This design was run with modified .lib files in place of the original ASAP7 PDK's. Gate delays, capacitances and power were changed (see the excerpt below), so these are not the results of the original ASAP7. The PDK's .lef, .gds and wire RC files are unchanged.

File: config.mk
export PLATFORM = asap7
export DESIGN_NAME = cdb_arbiter
export DESIGN_NICKNAME = d
export VERILOG_FILES = /design/src/rtl/cdb_arbiter_pkg.sv /design/src/rtl/rr_arbiter.sv /design/src/rtl/cdb_arbiter.sv
export SDC_FILE = /design/constraint.sdc
export NUM_CORES = 1
export LEC_CHECK = 0
export ABC_AREA = 1
export BC_NLDM_LIB_FILES = /design/modified/asap7sc7p5t_AO_RVT_FF_nldm_211120.lib /design/modified/asap7sc7p5t_INVBUF_RVT_FF_nldm_220122.lib /design/modified/asap7sc7p5t_OA_RVT_FF_nldm_211120.lib /design/modified/asap7sc7p5t_SIMPLE_RVT_FF_nldm_211120.lib /design/modified/asap7sc7p5t_SEQ_RVT_FF_nldm_220123.lib
export BUFFER_PORTS_ARGS = -buffer_cell BUFx2_ASAP7_75t_R
export CAP_MARGIN = 20
export CORE_ASPECT_RATIO = 1.5
export CORE_MARGIN = 1
export CORE_UTILIZATION = 52
export CORNER = BC
export CTS_CLUSTER_SIZE = 10
export DETAILED_ROUTE_END_ITERATION = 6
export HOLD_SLACK_MARGIN = 8.0
export PLACE_DENSITY = 0.78
export SLEW_MARGIN = 20
export SYNTH_ARGS = -nofsm -noshare
export SYNTH_HDL_FRONTEND = slang
export SYNTH_SLANG_ARGS = --single-unit
File: constraint.sdc
# times in ps, capacitances in fF
create_clock -name clk -period 260 [get_ports clk]
set_input_delay 78 -clock clk [delete_from_list [all_inputs] [get_ports clk]]
set_output_delay 78 -clock clk [all_outputs]
set_load 3 [all_outputs]
File: src/rtl/cdb_arbiter_pkg.sv
// Shared CPU constants for the common data bus: default widths and requester port indices.
package cdb_arbiter_pkg;
   localparam int WIDTH_DEF = 31;
   localparam int ROB_DEF   = 2;
   localparam int NREQ_DEF  = 3;

   localparam int ALU_PORT = 0;
   localparam int BR_PORT  = 1;
   localparam int LD_PORT  = 2;

   function automatic int ptr_width(input int n);
      return (n > 1) ? $clog2(n) : 1;
   endfunction
endpackage

File: src/rtl/rr_arbiter.sv
// Combinational round-robin picker: first set request at or after ptr, wrapping to index 0.
module rr_arbiter
   import cdb_arbiter_pkg::*;
#(
   parameter int NREQ  = NREQ_DEF,
   parameter int PTR_W = ptr_width(NREQ_DEF)
) (
   input  logic [NREQ-1:0]  req,
   input  logic [PTR_W-1:0] ptr,
   output logic [NREQ-1:0]  grant
);

   int   idx;
   logic found;

   always_comb begin
      grant = '0;
      found = 1'b0;
      idx   = 0;
      for (int k = 0; k < NREQ; k++) begin
         idx = int'(ptr) + k;
         if (idx >= NREQ) idx = idx - NREQ;
         if (!found && req[idx]) begin
            grant[idx] = 1'b1;
            found      = 1'b1;
         end
      end
   end

endmodule

File: src/rtl/cdb_arbiter.sv
// Common data bus arbiter: one holding register per functional unit, round-robin
// selection among held results, and a registered broadcast of the winner.
module cdb_arbiter
   import cdb_arbiter_pkg::*;
#(
   parameter int WIDTH = WIDTH_DEF,
   parameter int ROB   = ROB_DEF,
   parameter int NREQ  = NREQ_DEF
) (
   input  logic                      clk,
   input  logic                      globalReset,
   input  logic                      clear,
   input  logic [NREQ-1:0]           fuValid,
   input  logic [NREQ*(WIDTH+1)-1:0] fuResult,
   input  logic [NREQ*(ROB+1)-1:0]   fuRob,
   output logic [NREQ-1:0]           fuReady,
   output logic [NREQ-1:0]           grant,
   output logic                      validBroadcast,
   output logic [WIDTH:0]            result,
   output logic [ROB:0]              robEntry
);

   localparam int PTR_W = ptr_width(NREQ);

   logic [NREQ-1:0]  hold_valid;
   logic [WIDTH:0]   hold_result [NREQ];
   logic [ROB:0]     hold_rob    [NREQ];
   logic [PTR_W-1:0] ptr;

   logic [NREQ-1:0]  rr_grant;
   logic             any_grant;
   logic [WIDTH:0]   sel_result;
   logic [ROB:0]     sel_rob;
   logic [PTR_W-1:0] ptr_next;

   rr_arbiter #(
      .NREQ  (NREQ),
      .PTR_W (PTR_W)
   ) u_rr (
      .req   (hold_valid),
      .ptr   (ptr),
      .grant (rr_grant)
   );

   // A granted entry frees its slot this cycle, so the same port may refill it.
   assign grant   = (clear || globalReset) ? '0 : rr_grant;
   assign fuReady = globalReset ? '1 : (~hold_valid | grant);

   always_comb begin
      any_grant  = |grant;
      sel_result = '0;
      sel_rob    = '0;
      ptr_next   = ptr;
      for (int i = 0; i < NREQ; i++) begin
         if (grant[i]) begin
            sel_result = hold_result[i];
            sel_rob    = hold_rob[i];
            ptr_next   = (i == NREQ - 1) ? '0 : PTR_W'(i + 1);
         end
      end
   end

   always_ff @(posedge clk) begin
      if (globalReset) begin
         hold_valid     <= '0;
         ptr            <= '0;
         validBroadcast <= 1'b0;
         result         <= '0;
         robEntry       <= '0;
         for (int i = 0; i < NREQ; i++) begin
            hold_result[i] <= '0;
            hold_rob[i]    <= '0;
         end
      end else begin
         for (int i = 0; i < NREQ; i++) begin
            if (clear) begin
               hold_valid[i] <= 1'b0;
            end else if (fuValid[i] && fuReady[i]) begin
               hold_valid[i]  <= 1'b1;
               hold_result[i] <= fuResult[i*(WIDTH+1) +: (WIDTH+1)];
               hold_rob[i]    <= fuRob[i*(ROB+1) +: (ROB+1)];
            end else if (grant[i]) begin
               hold_valid[i] <= 1'b0;
            end
         end
         validBroadcast <= any_grant;
         if (any_grant) begin
            result   <= sel_result;
            robEntry <= sel_rob;
            ptr      <= ptr_next;
         end
      end
   end

endmodule
File: asap7_excerpts/config.mk
# From asap7/config.mk (excerpt)
# The design's config.mk overrides what is set with ?=.
export DONT_USE_CELLS          = *x1p*_ASAP7* *xp*_ASAP7*
export DONT_USE_CELLS          += SDF* ICG*
export PLACE_DENSITY ?= 0.60
export MIN_ROUTING_LAYER       ?= M2
export MIN_CLK_ROUTING_LAYER   ?= M4
export MAX_ROUTING_LAYER       ?= M7
File: asap7_excerpts/tech.lef
# From asap7/lef/asap7_tech_1x_201209.lef (excerpt)
LAYER M2
  TYPE ROUTING ;
  DIRECTION HORIZONTAL ;
  WIDTH 0.018 ;
  PITCH 0.045 0.036 ;
END M2
LAYER M3
  TYPE ROUTING ;
  DIRECTION VERTICAL ;
  PITCH 0.036 ;
  WIDTH 0.018 ;
END M3
LAYER M4
  TYPE ROUTING ;
  DIRECTION HORIZONTAL ;
  PITCH 0.048 ;
  WIDTH 0.024 ;
END M4
LAYER M5
  TYPE ROUTING ;
  DIRECTION VERTICAL ;
  PITCH 0.048 ;
  WIDTH 0.024 ;
END M5
LAYER M6
  TYPE ROUTING ;
  DIRECTION HORIZONTAL ;
  PITCH 0.064 ;
  WIDTH 0.032 ;
END M6
LAYER M7
  TYPE ROUTING ;
  DIRECTION VERTICAL ;
  PITCH 0.064 ;
  WIDTH 0.032 ;
  TYPE ROUTING ;
  DIRECTION VERTICAL ;
END M7
# From asap7/lef/asap7sc7p5t_28_R_1x_220121a.lef (excerpt)
SITE asap7sc7p5t
  CLASS CORE ;
  SIZE 0.054 BY 0.270 ;
END asap7sc7p5t
File: asap7_excerpts/setRC.tcl
# From asap7/setRC.tcl (excerpt)
# Resistance in kohm and capacitance in fF, per um of wire. Final timing uses extracted values instead.
set_layer_rc -layer M2 -resistance 4.62311E-02 -capacitance 1.84542E-01
set_layer_rc -layer M3 -resistance 3.63251E-02 -capacitance 1.53955E-01
set_layer_rc -layer M4 -resistance 2.03083E-02 -capacitance 1.89434E-01
set_layer_rc -layer M5 -resistance 1.93005E-02 -capacitance 1.71593E-01
set_layer_rc -layer M6 -resistance 1.18619E-02 -capacitance 1.76146E-01
set_layer_rc -layer M7 -resistance 1.25311E-02 -capacitance 1.47030E-01
set_wire_rc -signal -resistance 3.23151E-02 -capacitance 1.73323E-01
set_wire_rc -clock -resistance 5.13971E-02 -capacitance 1.44549E-01
File: asap7_excerpts/modified/cells.lib
/* modified .lib (not the original values) */
/* An excerpt, not the whole library; the values are the modified ones that the flow read. Cells:
   for some kinds of gate, the type with the most total area after synthesis of run 1. It also
   covers part of the worst setup path after synthesis of run 1. Delay tables are given for some
   arcs of that path, cut to the rows and columns near its slews and loads. Of an arc's conditions,
   only those that set its delay on the path are kept. Further tables are examples, with their first
   few index points only. All files have the units and conditions of the first. Everything else is
   left out. */
/* /design/modified/asap7sc7p5t_AO_RVT_FF_nldm_211120.lib (modified) */
library (asap7sc7p5t_AO_RVT_FF_nldm_211120) {
  delay_model : table_lookup;
  capacitive_load_unit (1,ff);
  leakage_power_unit : "1pW";
  time_unit : "1ps";
  voltage_unit : "1V";
  nom_voltage : 0.77;
  lu_table_template (delay_template_7x7_x1) {
    variable_1 : input_net_transition;
    variable_2 : total_output_net_capacitance;
  }
  power_lut_template (power_template_7x7_x1) {
    variable_1 : input_transition_time;
    variable_2 : total_output_net_capacitance;
  }
  cell (AO21x1_ASAP7_75t_R) {
    area : 0.08748;
    pin (Y) {
      direction : output;
      function : "(A1 * A2) + (B)";
      timing () {
        related_pin : "B";
        timing_sense : positive_unate;
        timing_type : combinational;
        when : "(!A1 * A2)";
        cell_fall (delay_template_7x7_x1) {
          index_1 ("20, 40");
          index_2 ("0.72, 1.44, 2.88");
          values ( \
            "13.0963, 14.6849, 17.4238", \
            "15.4184, 17.0677, 19.8629" \
          );
        }
      }
    }
    pin (A1) {
      direction : input;
      capacitance : 0.545607;
    }
    pin (A2) {
      direction : input;
      capacitance : 0.558072;
    }
    pin (B) {
      direction : input;
      capacitance : 0.558327;
    }
  }
  cell (AOI21x1_ASAP7_75t_R) {
    area : 0.11664;
    leakage_power () {
      value : 102.607;
    }
    pin (Y) {
      direction : output;
      function : "(!A1 * !B) + (!A2 * !B)";
      internal_power () {
        related_pin : "B";
        when : "(!A1 * !A2)";
        rise_power (power_template_7x7_x1) {
          index_1 ("5, 10, 20");
          index_2 ("0.36, 0.72");
          values ( \
            "0.3248, 0.329582", \
            "0.319334, 0.321987", \
            "0.323579, 0.324528" \
          );
        }
      }
    }
    pin (A1) {
      direction : input;
      capacitance : 1.09102;
    }
    pin (A2) {
      direction : input;
      capacitance : 0.958998;
    }
    pin (B) {
      direction : input;
      capacitance : 1.09263;
    }
  }
}
/* /design/modified/asap7sc7p5t_INVBUF_RVT_FF_nldm_220122.lib (modified) */
library (asap7sc7p5t_INVBUF_RVT_FF_nldm_211120) {
  lu_table_template (delay_template_7x7_x1) {
    variable_1 : input_net_transition;
    variable_2 : total_output_net_capacitance;
  }
  cell (BUFx2_ASAP7_75t_R) {
    area : 0.0729;
    leakage_power () {
      value : 136.556;
    }
    pin (Y) {
      direction : output;
      function : "A";
      timing () {
        related_pin : "A";
        timing_sense : positive_unate;
        timing_type : combinational;
        cell_fall (delay_template_7x7_x1) {
          index_1 ("5, 10, 20, 40");
          index_2 ("5.76, 11.52");
          values ( \
            "15.9252, 21.6177", \
            "17.2457, 22.9364", \
            "19.818, 25.4741", \
            "23.9287, 29.6592" \
          );
        }
      }
    }
    pin (A) {
      direction : input;
      capacitance : 0.444322;
    }
  }
  cell (INVx1_ASAP7_75t_R) {
    area : 0.04374;
    leakage_power () {
      value : 52.1859;
    }
    pin (Y) {
      direction : output;
      function : "!A";
    }
    pin (A) {
      direction : input;
      capacitance : 0.635856;
    }
  }
  cell (INVx2_ASAP7_75t_R) {
    area : 0.05832;
    pin (Y) {
      direction : output;
      function : "!A";
      timing () {
        related_pin : "A";
        timing_sense : negative_unate;
        timing_type : combinational;
        cell_fall (delay_template_7x7_x1) {
          index_1 ("20, 40");
          index_2 ("5.76, 11.52");
          values ( \
            "16.8397, 25.0023", \
            "21.8679, 32.1116" \
          );
        }
      }
    }
    pin (A) {
      direction : input;
      capacitance : 1.22802;
    }
  }
}
/* /design/modified/asap7sc7p5t_OA_RVT_FF_nldm_211120.lib (modified) */
library (asap7sc7p5t_OA_RVT_FF_nldm_211120) {
  lu_table_template (delay_template_7x7_x1) {
    variable_1 : input_net_transition;
    variable_2 : total_output_net_capacitance;
  }
  cell (OAI21x1_ASAP7_75t_R) {
    area : 0.11664;
    leakage_power () {
      value : 124.541;
    }
    pin (Y) {
      direction : output;
      function : "(!A1 * !A2) + (!B)";
      timing () {
        related_pin : "A1";
        timing_sense : negative_unate;
        timing_type : combinational;
        cell_rise (delay_template_7x7_x1) {
          index_1 ("5, 10, 20");
          index_2 ("0.72, 1.44");
          values ( \
            "10.1401, 12.6883", \
            "12.1423, 14.6505", \
            "15.4837, 18.5861" \
          );
        }
      }
    }
    pin (A1) {
      direction : input;
      capacitance : 1.28878;
    }
    pin (A2) {
      direction : input;
      capacitance : 1.12208;
    }
    pin (B) {
      direction : input;
      capacitance : 1.43405;
    }
  }
}
/* /design/modified/asap7sc7p5t_SIMPLE_RVT_FF_nldm_211120.lib (modified) */
library (asap7sc7p5t_SIMPLE_RVT_FF_nldm_250407) {
  lu_table_template (delay_template_7x7) {
    variable_1 : input_net_transition;
    variable_2 : total_output_net_capacitance;
  }
  power_lut_template (power_template_7x7) {
    variable_1 : input_transition_time;
    variable_2 : total_output_net_capacitance;
  }
  cell (AND2x2_ASAP7_75t_R) {
    area : 0.08748;
    cell_leakage_power : 174.554;
    leakage_power () {
      value : 174.554;
    }
    pin (Y) {
      direction : output;
      function : "(A * B)";
      timing () {
        related_pin : "A";
        timing_sense : positive_unate;
        timing_type : combinational;
        cell_rise (delay_template_7x7) {
          index_1 ("5, 10, 20");
          index_2 ("1.44, 2.88, 5.76");
          values ( \
            "19.9373, 23.3512, 29.2401", \
            "21.2681, 24.6787, 30.5599", \
            "23.6431, 27.0718, 32.9703" \
          );
        }
      }
    }
    pin (A) {
      direction : input;
      capacitance : 0.446766;
    }
    pin (B) {
      direction : input;
      capacitance : 0.455839;
    }
  }
  cell (NAND2x1_ASAP7_75t_R) {
    area : 0.08748;
    pin (Y) {
      direction : output;
      function : "(!A) + (!B)";
      timing () {
        related_pin : "B";
        timing_sense : negative_unate;
        timing_type : combinational;
        cell_rise (delay_template_7x7) {
          index_1 ("20, 40");
          index_2 ("2.88, 5.76");
          values ( \
            "16.2289, 23.5173", \
            "21.431, 29.9733" \
          );
        }
      }
    }
    pin (A) {
      direction : input;
      capacitance : 1.15451;
    }
    pin (B) {
      direction : input;
      capacitance : 1.15619;
    }
  }
  cell (NAND3x1_ASAP7_75t_R) {
    area : 0.16038;
    cell_leakage_power : 237.975;
    leakage_power () {
      value : 237.975;
    }
    pin (Y) {
      direction : output;
      function : "(!A) + (!B) + (!C)";
    }
    pin (A) {
      direction : input;
      capacitance : 1.52013;
    }
    pin (B) {
      direction : input;
      capacitance : 1.4787;
    }
    pin (C) {
      direction : input;
      capacitance : 1.42675;
    }
  }
  cell (NOR2x1_ASAP7_75t_R) {
    area : 0.08748;
    pin (Y) {
      direction : output;
      function : "(!A * !B)";
      timing () {
        related_pin : "A";
        timing_sense : negative_unate;
        timing_type : combinational;
        cell_rise (delay_template_7x7) {
          index_1 ("5, 10, 20, 40");
          index_2 ("1.44, 2.88, 5.76, 11.52");
          values ( \
            "10.1797, 14.5158, 23.0875, 40.1672", \
            "11.6807, 16.0385, 24.6377, 41.7434", \
            "13.9633, 18.8055, 27.485, 44.6311", \
            "17.0681, 22.8613, 32.7433, 50.205" \
          );
        }
      }
    }
    pin (A) {
      direction : input;
      capacitance : 0.827974;
    }
    pin (B) {
      direction : input;
      capacitance : 0.839184;
    }
  }
  cell (NOR3x1_ASAP7_75t_R) {
    area : 0.16038;
    cell_leakage_power : 82.4274;
    leakage_power () {
      value : 82.4274;
    }
    pin (Y) {
      direction : output;
      function : "(!A * !B * !C)";
      internal_power () {
        related_pin : "C";
        rise_power (power_template_7x7) {
          index_1 ("5, 10, 20");
          index_2 ("0.72, 1.44, 2.88");
          values ( \
            "1.81852, 1.82432, 1.82705", \
            "1.8047, 1.81172, 1.81902", \
            "1.79412, 1.79927, 1.805" \
          );
        }
      }
    }
    pin (A) {
      direction : input;
      capacitance : 1.09077;
    }
    pin (B) {
      direction : input;
      capacitance : 1.06133;
    }
    pin (C) {
      direction : input;
      capacitance : 1.03147;
    }
  }
  cell (OR5x1_ASAP7_75t_R) {
    area : 0.11664;
    cell_leakage_power : 64.1319;
    leakage_power () {
      value : 64.1319;
    }
    pin (Y) {
      direction : output;
      function : "(A) + (B) + (C) + (D) + (E)";
      timing () {
        related_pin : "A";
        timing_sense : positive_unate;
        timing_type : combinational;
        cell_rise (delay_template_7x7) {
          index_1 ("5, 10, 20");
          index_2 ("0.72, 1.44, 2.88");
          values ( \
            "14.2817, 16.8333, 21.4638", \
            "16.0914, 18.6427, 23.2843", \
            "19.085, 21.6637, 26.3239" \
          );
        }
      }
    }
    pin (A) {
      direction : input;
      capacitance : 0.425505;
    }
    pin (B) {
      direction : input;
      capacitance : 0.391858;
    }
    pin (C) {
      direction : input;
      capacitance : 0.390355;
    }
    pin (D) {
      direction : input;
      capacitance : 0.39066;
    }
    pin (E) {
      direction : input;
      capacitance : 0.421237;
    }
  }
}
/* /design/modified/asap7sc7p5t_SEQ_RVT_FF_nldm_220123.lib (modified) */
library (asap7sc7p5t_SEQ_RVT_FF_nldm_220123) {
  lu_table_template (delay_template_7x7) {
    variable_1 : input_net_transition;
    variable_2 : total_output_net_capacitance;
  }
  power_lut_template (passive_power_template_7x1) {
    variable_1 : input_transition_time;
  }
  cell (DFFHQNx1_ASAP7_75t_R) {
    area : 0.2916;
    leakage_power () {
      value : 212.484;
    }
    pin (QN) {
      direction : output;
      function : "IQN";
      timing () {
        related_pin : "CLK";
        timing_sense : non_unate;
        timing_type : rising_edge;
        cell_rise (delay_template_7x7) {
          index_1 ("5, 10, 20");
          index_2 ("0.72, 1.44, 2.88");
          values ( \
            "42.1936, 46.3577, 53.1661", \
            "44.1598, 48.2741, 55.0903", \
            "47.3646, 51.5312, 58.3384" \
          );
        }
      }
    }
    pin (CLK) {
      direction : input;
      capacitance : 0.407168;
      internal_power () {
        when : "(!D * !QN)";
        fall_power (passive_power_template_7x1) {
          index_1 ("5, 10, 20");
          values ( \
            "0.671543, 0.666122, 0.661298" \
          );
        }
      }
    }
    pin (D) {
      direction : input;
      capacitance : 0.484653;
    }
    ff (IQN,IQNN) {
      clocked_on : "CLK";
      next_state : "!D";
    }
  }
}
The following results are with the modified .lib, not the original.
== Use of the excerpt's cells after synthesis of run 1 ==
Instances and area
  DFFHQNx1: number 146, area of all instances 42.574 sq um
  AOI21x1: number 147, area of all instances 17.146 sq um
  NOR3x1: number 71, area of all instances 11.387 sq um
  AO21x1: number 112, area of all instances 9.798 sq um
  INVx1: number 219, area of all instances 9.579 sq um
  NAND3x1: number 36, area of all instances 5.774 sq um
  BUFx2: number 70, area of all instances 5.103 sq um
  NOR2x1: number 44, area of all instances 3.849 sq um
  NAND2x1: number 9, area of all instances 0.787 sq um
  INVx2: number 4, area of all instances 0.233 sq um
  OAI21x1: number 2, area of all instances 0.233 sq um
  OR5x1: number 2, area of all instances 0.233 sq um
  AND2x2: number 2, area of all instances 0.175 sq um
  other types (15): number 105, area of all instances 17.831 sq um
  all cells: number 969, area of all instances 124.703 sq um

== Cell delays on the worst setup path before layout of run 1 ==
Ideal clock, no wire load.
Launch
  path kind: input to output
  input arrival: 78.0 ps
Arc by arc
  BUFx2: pins A -> Y, transitions fall -> fall, input slew 0.0 ps, load 6.20 fF, arc delay 15.0 ps, output arrival 93.0 ps
  NOR2x1: pins A -> Y, transitions fall -> rise, input slew 15.0 ps, load 3.29 fF, arc delay 18.7 ps, output arrival 111.7 ps
  INVx2: pins A -> Y, transitions rise -> fall, input slew 26.6 ps, load 8.53 fF, arc delay 22.8 ps, output arrival 134.5 ps
  AO21x1: pins B -> Y, transitions fall -> fall, input slew 30.7 ps, load 1.40 fF, arc delay 15.9 ps, output arrival 150.3 ps
  BUFx2: pins A -> Y, transitions fall -> fall, input slew 7.8 ps, load 7.20 fF, arc delay 18.1 ps, output arrival 168.4 ps
  BUFx2: pins A -> Y, transitions fall -> fall, input slew 17.0 ps, load 9.29 fF, arc delay 22.5 ps, output arrival 190.9 ps
  NAND2x1: pins B -> Y, transitions fall -> rise, input slew 21.2 ps, load 3.00 fF, arc delay 16.9 ps, output arrival 207.8 ps
End of the path
  arrival time: 207.8 ps
  data required time: 182.0 ps
  slack: -25.8 ps

The following results are with the modified .lib, not the original.
==> results of run 1 <==
==> cell usage after synthesis (all sizes together) <==
master | instances | area share
OR4 | 1 | 0.00082
OAI21 | 2 | 0.0019
OR5 | 2 | 0.0019
AND3 | 1 | 0.00070
AO32 | 2 | 0.0019
AO22 | 1 | 0.0011
NAND2 | 12 | 0.0098
AO21 | 112 | 0.079
INV | 227 | 0.081
AOI22 | 3 | 0.0035
AOI221 | 35 | 0.057
BUF | 85 | 0.057
AOI21 | 147 | 0.14
NOR3 | 71 | 0.091
DFFHQN | 146 | 0.34
AND2 | 2 | 0.0014
AOI211 | 38 | 0.053
NAND3 | 36 | 0.046
NOR2 | 46 | 0.033
==> timing repair <==
| action | 4_1_cts | 5_1_grt |
|---|---|---|
| setup buffers | 13 | 3 |
| pin swaps | 10 | 3 |
| gates resized for setup | 17 | 3 |
| endpoints found under the hold margin | 0 | 0 |
| endpoints found under the setup margin | 6 | 6 |
==> area by class of cell <==
cell class,instances,area (µm²)
fillers,1222,89.5
inverters,227,10.3
multi-input cells,511,65.4
well taps,138,4.02
repair buffers,208,17.1
clock inverters,10,0.758
clock buffers,21,4.75
flip-flops and latches,146,42.6
==> stage by stage <==
step / power, µW / instances / util / setup WS (ps) / TNS [ps]
CTS: 2070 / 1258 / 0.617 / -22.9 / -117
global route: 2110 / 1261 / 0.618 / -30.7 / -164
detailed placement: 1290 / 1214 / 0.585 / 13.7 / 0
global placement: 1290 / 1214 / 0.585 / 14.0 / 0
floorplan: 1220 / 969 / - / -1.18 / -1.18
finish: 2070 / 1261 / 0.618 / -24.6 / -122
==> kinds of logic after synthesis <==
family / count (synthesis) / synth area share
flops: 146 / 0.341
buf+inv: 312 / 0.138
compound gates: 340 / 0.335
simple gates: 171 / 0.185
==> power by group <==
part | total (µW) | internal [µW] | switching [µW]
sequential | 912 | 871 | 41.1
clock | 781 | 479 | 303
combinational | 374 | 161 | 213
==> layout by cell type, fill, tap and decap left out, types with 2 or more instances in the layout <==
cell | synthesis | final
OAI21x1 | 2 | 2
NAND2x2 | 3 | 6
AO21x2 | 0 | 2
AOI21x1 | 147 | 147
INVx1 | 219 | 218
INVx3 | 2 | 5
AOI22x1 | 3 | 3
DFFHQNx1 | 146 | 146
BUFx6f | 11 | 18
BUFx24 | 0 | 3
NOR3x1 | 71 | 71
BUFx2 | 70 | 146
BUFx3 | 3 | 45
INVx2 | 4 | 6
AO21x1 | 112 | 110
AND2x2 | 2 | 2
AOI221x1 | 35 | 35
NOR2x2 | 2 | 5
BUFx10 | 0 | 16
NAND2x1 | 9 | 6
INVx5 | 1 | 5
NAND3x1 | 36 | 35
AO32x1 | 2 | 2
AOI211x1 | 38 | 38
OR5x1 | 2 | 2
INVx4 | 1 | 3
NOR2x1 | 44 | 41
==> worst max path at each step <==
stage | start | end | slack, ps
after global routing | ptr[0] | fuReady[0] | -31
after global placement | clear | fuReady[0] | 14
after CTS | ptr[0] | fuReady[0] | -23
after detailed placement | clear | fuReady[0] | 14
after floorplan | globalReset | fuReady[1] | -1
final | ptr[0] | fuReady[0] | -25
==> flip-flops by register name (all words and copies together), names as in the netlist <==
register        flops
hold_result        96
robEntry            3
result             32
ptr                 2
hold_valid          3
hold_rob            9
validBroadcast      1
==> routing by layer <==
layer,part of all wire,wire length (µm)
M7,0,0
M6,0,0
M5,0.039,104
M4,0.084,223
M3,0.54,1440
M2,0.33,883
==> metrics.yaml, run 1 <==
run:
  cap_violations: 0
layout:
  diodes: 0
  area_growth_syn_to_layout_pct: 16.2
  layout.nets: 1222
  stdcell_area_um2: 145
  drive_above_1_share: 0.235
sta:
  fin_ws_ps: -24.6
  period_share: 1.09
  min_period_ps: 285
  setup_viol: 6
  slew_violations: 0
  maxClockFrequency_mhz: 3510
  rsz0062_at_grt: "yes"
  whs_ps: 36.9
  finalClockSkew_ps: 3.66
  worstMarginPinSlew_ps: 152
  max_slew_margin: 0.524
  hold_viol_final: 0
pwr:
  power_density_mw_per_mm2: 14300
  p_leak_uw: 0.119
  peakVddDrop_uv: 4460
synthesis:
  synthCells: 969
  synth_area_um2: 125
  yosysSeqAreaShare: 0.341
  syn-mean-instance-area_um2: 0.129
  synth.net_count: 1080
  yosys_register_bits: 146
  ys_types: 28
  synth_warnings: 1
setup_path:
  cp_slowest_stage_delay_ps: 41
  worstRegToRegCells: 13
  cp.arrival_ps: 207
  critPathCaptureType: "primary output"
  cp-start-kind: "flip-flop"
  cp.required_ps: 182
  crit_family: "compound AO/OA/AOI/OAI gates"
  cp.buffers_inverters: 3
  worstSetupPathType: "flip-flop to primary output"
  cp.depth: 9
  path_max_fanout: 6
  crit_path_top_delay_cell: "DFFHQNx1"
  cp_cell_sequence: "BUFx3 > INVx5 > NOR2x2 > AOI22x1 > AOI211x1 > AOI21x1 > AO21x2 > NAND2x2 > BUFx6f"
  r2r_start: "ptr[0]"
  reg2reg_to: "hold_result[0][11]"
  rrSetupSlack_ps: 12
global_route:
  grtUsagem2: 0.209
  m4_usage: 0.0335
  use_m3: 0.245
  grt_first_pass_wirelength_mm: 4.20
  top_usage_layer: "M3"
  grt_pass1_vias: 8507
  grt_overflow: 0
  grt_max_degree: 71
  track_usage: 0.108
routing:
  wl_per_cell_um: 2.10
  routed_wl_mm: 2.65
  route.vias.total: 8679
  initialDrtViolationCount: 156
  vias_per_cell: 6.88
  first_pass_iters: 3
  drc: 0
  drt.antenna.violating_nets: 0
min_path:
  worstHoldPathCells: 2
  hold_start: "fuValid[1]"
  hold_path_end: "hold_valid[1]"
  holdCritPathClass: "input port to flip-flop"
clock_tree:
  numCtsBuffers: 17
  clock_sinks: 146
  cts_tree: "done"
  path_clk_slew_ps: 9
  cts-root-buf: "BUFx4"
  clock_latency_ps: 46
  postCtsHoldBufs: 0
  htree_levels: 4
  clockBufferDepth: 2
die:
  start_util: 0.532
  io_pins: 153
  core_region_area_um2: 234
  rows: 69
  dieWidth_um: 14.6
  die_y_um: 21.0
  die-area_um2: 307
placement:
  gp_congestion: 0.556
  place_area_um2: 137
  dp_hpwl_mm: 1.84
  port_buffers: 152
run_status:
  violations: "setup timing"
  status: "complete, but fails checks"
Note: power is estimated with default switching activity, not from simulation.
==> run 2: changes to the inputs <==
- REMOVE_ABC_BUFFERS: not set -> 1
The following results are with the modified .lib, not the original.
==> metrics.yaml, run 2 (same netlist as run 1, synthesis figures left out) <==
global_route:
  grt_first_pass_wirelength_mm: 4.30  # +2.5%
  grt_overflow: 0  # unchanged
  grt_pass1_vias: 8662  # +1.8%
  track_usage: 0.112  # +0.00385
  grt_max_degree: 88  # +24%
die:
  die_y_um: 21.0  # unchanged
  dieWidth_um: 14.6  # unchanged
  start_util: 0.532  # unchanged
  core_region_area_um2: 234  # unchanged
  rows: 69  # unchanged
  io_pins: 153  # unchanged
  die-area_um2: 307  # unchanged
run:
  cap_violations: 0  # unchanged
setup_path:
  cp.depth: 10  # +1
  cp.arrival_ps: 200  # -6 ps
  worstSetupPathType: "flip-flop to primary output"
  path_max_fanout: 5  # -1
  crit_path_top_delay_cell: "DFFHQNx1"
  startpoint: "ptr[0]"
  cp_slowest_stage_delay_ps: 41  # about the same
  r2r_start: "ptr[0]"
  rrSetupSlack_ps: 14  # +3 ps
  critPathCaptureType: "primary output"
  crit_family: "buffers and inverters"
  cp.required_ps: 182  # about the same
  cp.buffers_inverters: 4  # +1
  cp_common_cell: "BUFx3"
  cp-start-kind: "flip-flop"
  worstRegToRegCells: 14  # +1
  cp_cell_sequence: "BUFx3 > INVx5 > NOR2x2 > BUFx6f > AOI22x1 > NAND2x1 > AOI211x1 > AOI21x1 > OAI21x1 > BUFx3"
  reg2reg_to: "ptr[0]"
placement:
  port_buffers: 152  # unchanged
  place_ws_ps: 11.8  # -1.90 ps
  gp_congestion: 0.534  # -3.8%
  place_area_um2: 138  # +0.47%
  dp_hpwl_mm: 1.90  # +3.4%
min_path:
  holdCritPathClass: "input port to flip-flop"
  hold_path_end: "hold_valid[0]"
  hold_start: "fuValid[0]"
  worstHoldPathCells: 2  # unchanged
layout:
  final_cell_mix: "INVx1, AOI21x1, DFFHQNx1"
  diodes: 0  # unchanged
  area_growth_syn_to_layout_pct: 16.9
  reg_top3: "hold_result: 96 flops, result: 32 flops, hold_rob: 9 flops"
  top_register: "hold_result"
  final_common_cell: "INVx1"
  stdcell_area_um2: 146  # +0.57%
  layout.nets: 1227  # +0.41%
  fill_cells: 1234  # +0.98%
  drive_above_1_share: 0.236  # +0.00141
  largest_reg_flops: 96  # unchanged
pwr:
  switching_share: 0.273  # +0.00382
  p_int_uw: 1520  # +0.31%
  clockPowerShare: 0.382  # +0.004
  peakVddDrop_uv: 5020  # +13%
  p_comb_frac: 0.181  # about the same
  power_density_mw_per_mm2: 14300  # +0.26%
  power_switching_uw: 569  # +2.3%
  p_leak_uw: 0.121  # +2.1%
  power_frac_seq: 0.437  # -0.004
routing:
  drc: 0  # unchanged
  wl_per_cell_um: 2.17  # +3.1%
  routed_wl_mm: 2.75  # +3.5%
  route.vias.total: 8863  # +2.1%
  vias_per_cell: 7.00  # +1.6%
  initialDrtViolationCount: 129  # -17%
  drt.antenna.violating_nets: 0  # unchanged
  first_pass_iters: 3  # unchanged
clock_tree:
  clock_latency_ps: 46  # about the same
  cts_tree: "done"
  postCtsHoldBufs: 0  # unchanged
  clockBufferDepth: 2  # unchanged
  numCtsBuffers: 17  # unchanged
  htree_levels: 4  # unchanged
  clock_sinks: 146  # unchanged
  cts-root-buf: "BUFx4"
  path_clk_slew_ps: 9  # about the same
sta:
  min_period_ps: 278  # -6.31 ps
  fin_ws_ps: -18.3  # +6.31 ps
  maxClockFrequency_mhz: 3590  # +2.3%
  setup_viol: 6  # unchanged
  rsz0062_at_grt: "yes"
  worstMarginPinSlew_ps: 235  # +83.0 ps
  period_share: 1.07  # -0.0243
  final.setup.tns_ps: -88.0  # +34.1 ps
  finalClockSkew_ps: 3.00  # -0.656 ps
  slew_violations: 0  # unchanged
  hold_viol_final: 0  # unchanged
  max_slew_margin: 0.265  # -0.259
run_status:
  status: "complete, but fails checks"
  violations: "setup timing"
## run 2: cell types whose count changed in the layout (fill, tap and decap cells not counted), moves of 2 or more
cell and change:
INVx3 -2, BUFx6f +9, INVx4 +3, BUFx3 -4
## run 2: metrics by stage
step	utilization	std cells	hold WS [ps]	total power [µW]
6_report	0.622	1267	38.6	2080
2_1_floorplan	-	884	46.5	1200
3_3_place_gp	0.588	1218	48.1	1290
3_5_place_dp	0.588	1218	48.3	1300
5_1_grt	0.622	1267	35.2	2130
4_1_cts	0.621	1265	36.8	2090
## run 2: what timing repair did
action                     in CTS  in global routing
setup buffers                  15                  2
pin swaps                      15                  5
setup endpoints to repair       6                  6
gates resized for setup        22                  0
## run 2: how the worst max path moves through the flow
stage,slack (ps),end
global placement,13,fuReady[0]
finish,-18,fuReady[2]
floorplan,-273,ptr[0]
CTS,-22,fuReady[2]
global route,-29,fuReady[0]
detailed placement,12,fuReady[0]
## run 2: power by group through the flow
stage          logic (µW)  clock network, µW  registers [µW]
5_1_grt               395                823             913
2_1_floorplan         270                  0             929
3_3_place_gp          362                  0             929
4_1_cts               376                799             912
3_5_place_dp          365                  0             931
6_report              378                796             911
## run 2: final cells by class
cell class / count / area [µm²] / area share
Clock inverter: 12 / 0.977 / 0.00670
Inverter: 227 / 10.2 / 0.0702
Clock buffer: 20 / 4.68 / 0.0321
Multi-Input combinational cell: 511 / 65.2 / 0.447
Timing Repair Buffer: 213 / 18.1 / 0.124
Tap cell: 138 / 4.02 / 0.0276
Sequential cell: 146 / 42.6 / 0.292
## run 2: per-layer routing
| metal | routed length [µm] | vias up | track usage | share of wire |
|---|---|---|---|---|
| M7 | 0 | - | 0 | 0 |
| M3 | 1460 | 500 | 0.243 | 0.53 |
| M4 | 249 | 121 | 0.0298 | 0.091 |
| M6 | 0 | 0 | 0 | 0 |
| M5 | 138 | 0 | 0.0409 | 0.050 |
| M1 | - | 3472 | - | - |
| M2 | 903 | 4770 | 0.227 | 0.33 |
==> run 3: changes to the inputs <==
- CORE_UTILIZATION: 52 -> 53
- CTS_BUF_LIST: not set -> BUFx8_ASAP7_75t_R
- PLACE_DENSITY: 0.78 -> 0.8
The following results are with the modified .lib, not the original.
==> metrics.yaml, run 3 (same netlist as run 1, synthesis figures left out) <==
layout:
  final_cell_mix: "INVx1, AOI21x1, DFFHQNx1, BUFx2, AO21x1"
  largest_reg_flops: 96  # unchanged
  drive_above_1_share: 0.236  # -0.000468
  diodes: 0  # unchanged
  fin_util: 0.620  # -0.00196
  finalNonFillerCells: 1265  # -0.16%
  reg_top3: "hold_result: 96 flops, result: 32 flops, hold_rob: 9 flops"
  stdcell_area_um2: 144  # -1.2%
  area_growth_syn_to_layout_pct: 15.5
  final_common_cell: "INVx1"
  layout.nets: 1226  # -0.081%
  top_register: "hold_result"
die:
  die_y_um: 20.8  # -0.86%
  io_pins: 153  # unchanged
  core_region_area_um2: 232  # -0.86%
  dieWidth_um: 14.5  # -0.82%
  start_util: 0.537  # +0.00461
  rows: 69  # unchanged
  die-area_um2: 302  # -1.7%
run_status:
  violations: "setup timing"
  status: "complete, but fails checks"
routing:
  vias_per_cell: 7.00  # +0.12%
  drt.antenna.violating_nets: 0  # unchanged
  wl_m4_um: 245  # -1.6%
  wl_m3_mm: 1.44  # -0.82%
  initialDrtViolationCount: 142  # +10%
  routed_wl_mm: 2.70  # -1.5%
  first_pass_iters: 4  # +1
  wl_per_cell_um: 2.14  # -1.4%
  drc: 0  # unchanged
  route.layer.m2.wl_um: 881  # -2.4%
  route.vias.total: 8860  # -0.034%
clock_tree:
  clock_latency_ps: 37  # -9 ps
  clockBufferDepth: 2  # unchanged
  cts_tree: "done"
  path_clk_slew_ps: 9  # about the same
  htree_levels: 4  # unchanged
  numCtsBuffers: 17  # unchanged
  clock_sinks: 146  # unchanged
  cts-root-buf: "BUFx8"
placement:
  gp_congestion: 0.548  # +2.6%
  place_area_um2: 137  # -0.42%
  port_buffers: 152  # unchanged
  dp_cells: 1216  # -0.16%
  dp_hpwl_mm: 1.83  # -3.6%
setup_path:
  worstSetupPathType: "flip-flop to primary output"
  rrSetupSlack_ps: 11  # -3 ps
  crit_path_top_delay_cell: "DFFHQNx2"
  cp.required_ps: 182  # about the same
  cp.arrival_ps: 202  # about the same
  critPathCaptureType: "primary output"
  crit_family: "flip-flops"
  cp_slowest_stage_delay_ps: 57  # +16 ps
  cp.buffers_inverters: 3  # -1
  cp_cell_sequence: "BUFx3 > BUFx6f > NAND2x2 > AO21x1 > AOI211x1 > AOI21x1 > AO21x2 > NAND2x2 > BUFx6f"
  cp-start-kind: "flip-flop"
  path_max_fanout: 4  # -1
global_route:
  grt_max_degree: 79  # -10%
  grt_pass1_vias: 8718  # +0.65%
  grt_overflow: 0  # unchanged
  grt_first_pass_wirelength_mm: 4.28  # -0.51%
  track_usage: 0.112  # -0.000169
run:
  cap_violations: 0  # unchanged
sta:
  slew_violations: 0  # unchanged
  period_share: 1.08  # +0.00485
  fin_ws_ps: -19.5  # -1.26 ps
  max_slew_margin: 0.595  # +0.330
  hold_viol_final: 0  # unchanged
  setup_viol: 6  # unchanged
  maxClockFrequency_mhz: 3580  # -0.45%
  min_period_ps: 280  # +1.26 ps
  whs_ps: 46.2  # +7.56 ps
  worstMarginPinSlew_ps: 130  # -106 ps
  rsz0062_at_grt: "yes"
  finalClockSkew_ps: 2.95  # -0.0551 ps
pwr:
  power_density_mw_per_mm2: 13100  # -8.4%
  p_leak_uw: 0.118  # -3.1%
  peakVddDrop_uv: 5410  # +7.6%
min_path:
  holdCritPathClass: "input port to flip-flop"
-- run 3: repair_timing --
item,in CTS,in global routing
hold buffers,0,0
gates resized for setup,23,2
pin swaps,10,3
setup buffers,15,3
hold endpoints to repair,0,0
setup endpoints to repair,6,6
-- run 3: final timing paths --
check / start / to / cells after the start
worst max-delay path: ptr[1] / fuReady[0] / 9
worst max register to register: ptr[1] / ptr[0] / 11
worst min register to register: hold_result[0][29] / hold_result[0][29] / 2
worst min-delay path: fuValid[1] / hold_valid[1] / 2
-- run 3: stage by stage --
step | TNS, ps | power (µW) | setup slack [ps]
6_report | -105 | 1890 | -19.5
5_1_grt | -158 | 1940 | -28.2
4_1_cts | -98.7 | 1890 | -18.5
3_5_place_dp | -0.775 | 1290 | -0.775
3_3_place_gp | 0 | 1290 | 0.681
2_1_floorplan | -32262 | 1200 | -273
-- run 3: cell type report --
class | instances | area, µm²
multi-input combinational | 511 | 65.3
fill | 1192 | 88.4
inverter | 227 | 10.2
clock buffer | 20 | 3.50
clock inverter | 11 | 0.729
timing repair buffer | 212 | 17.7
sequential | 146 | 42.6
tap | 138 | 4.02
-- run 3: where the power goes --
part | internal, µW | switching, µW | total, µW
Clock | 326 | 274 | 599
Sequential | 870 | 41.0 | 911
Combinational | 164 | 213 | 377
Total | 1360 | 528 | 1890
-- run 3: layer usage --
layer | global-route usage | part of all wire
M3 | 0.242 | 0.53
M2 | 0.229 | 0.33
M5 | 0.0395 | 0.050
M4 | 0.0298 | 0.091
M6 | 0 | 0
M7 | 0 | 0
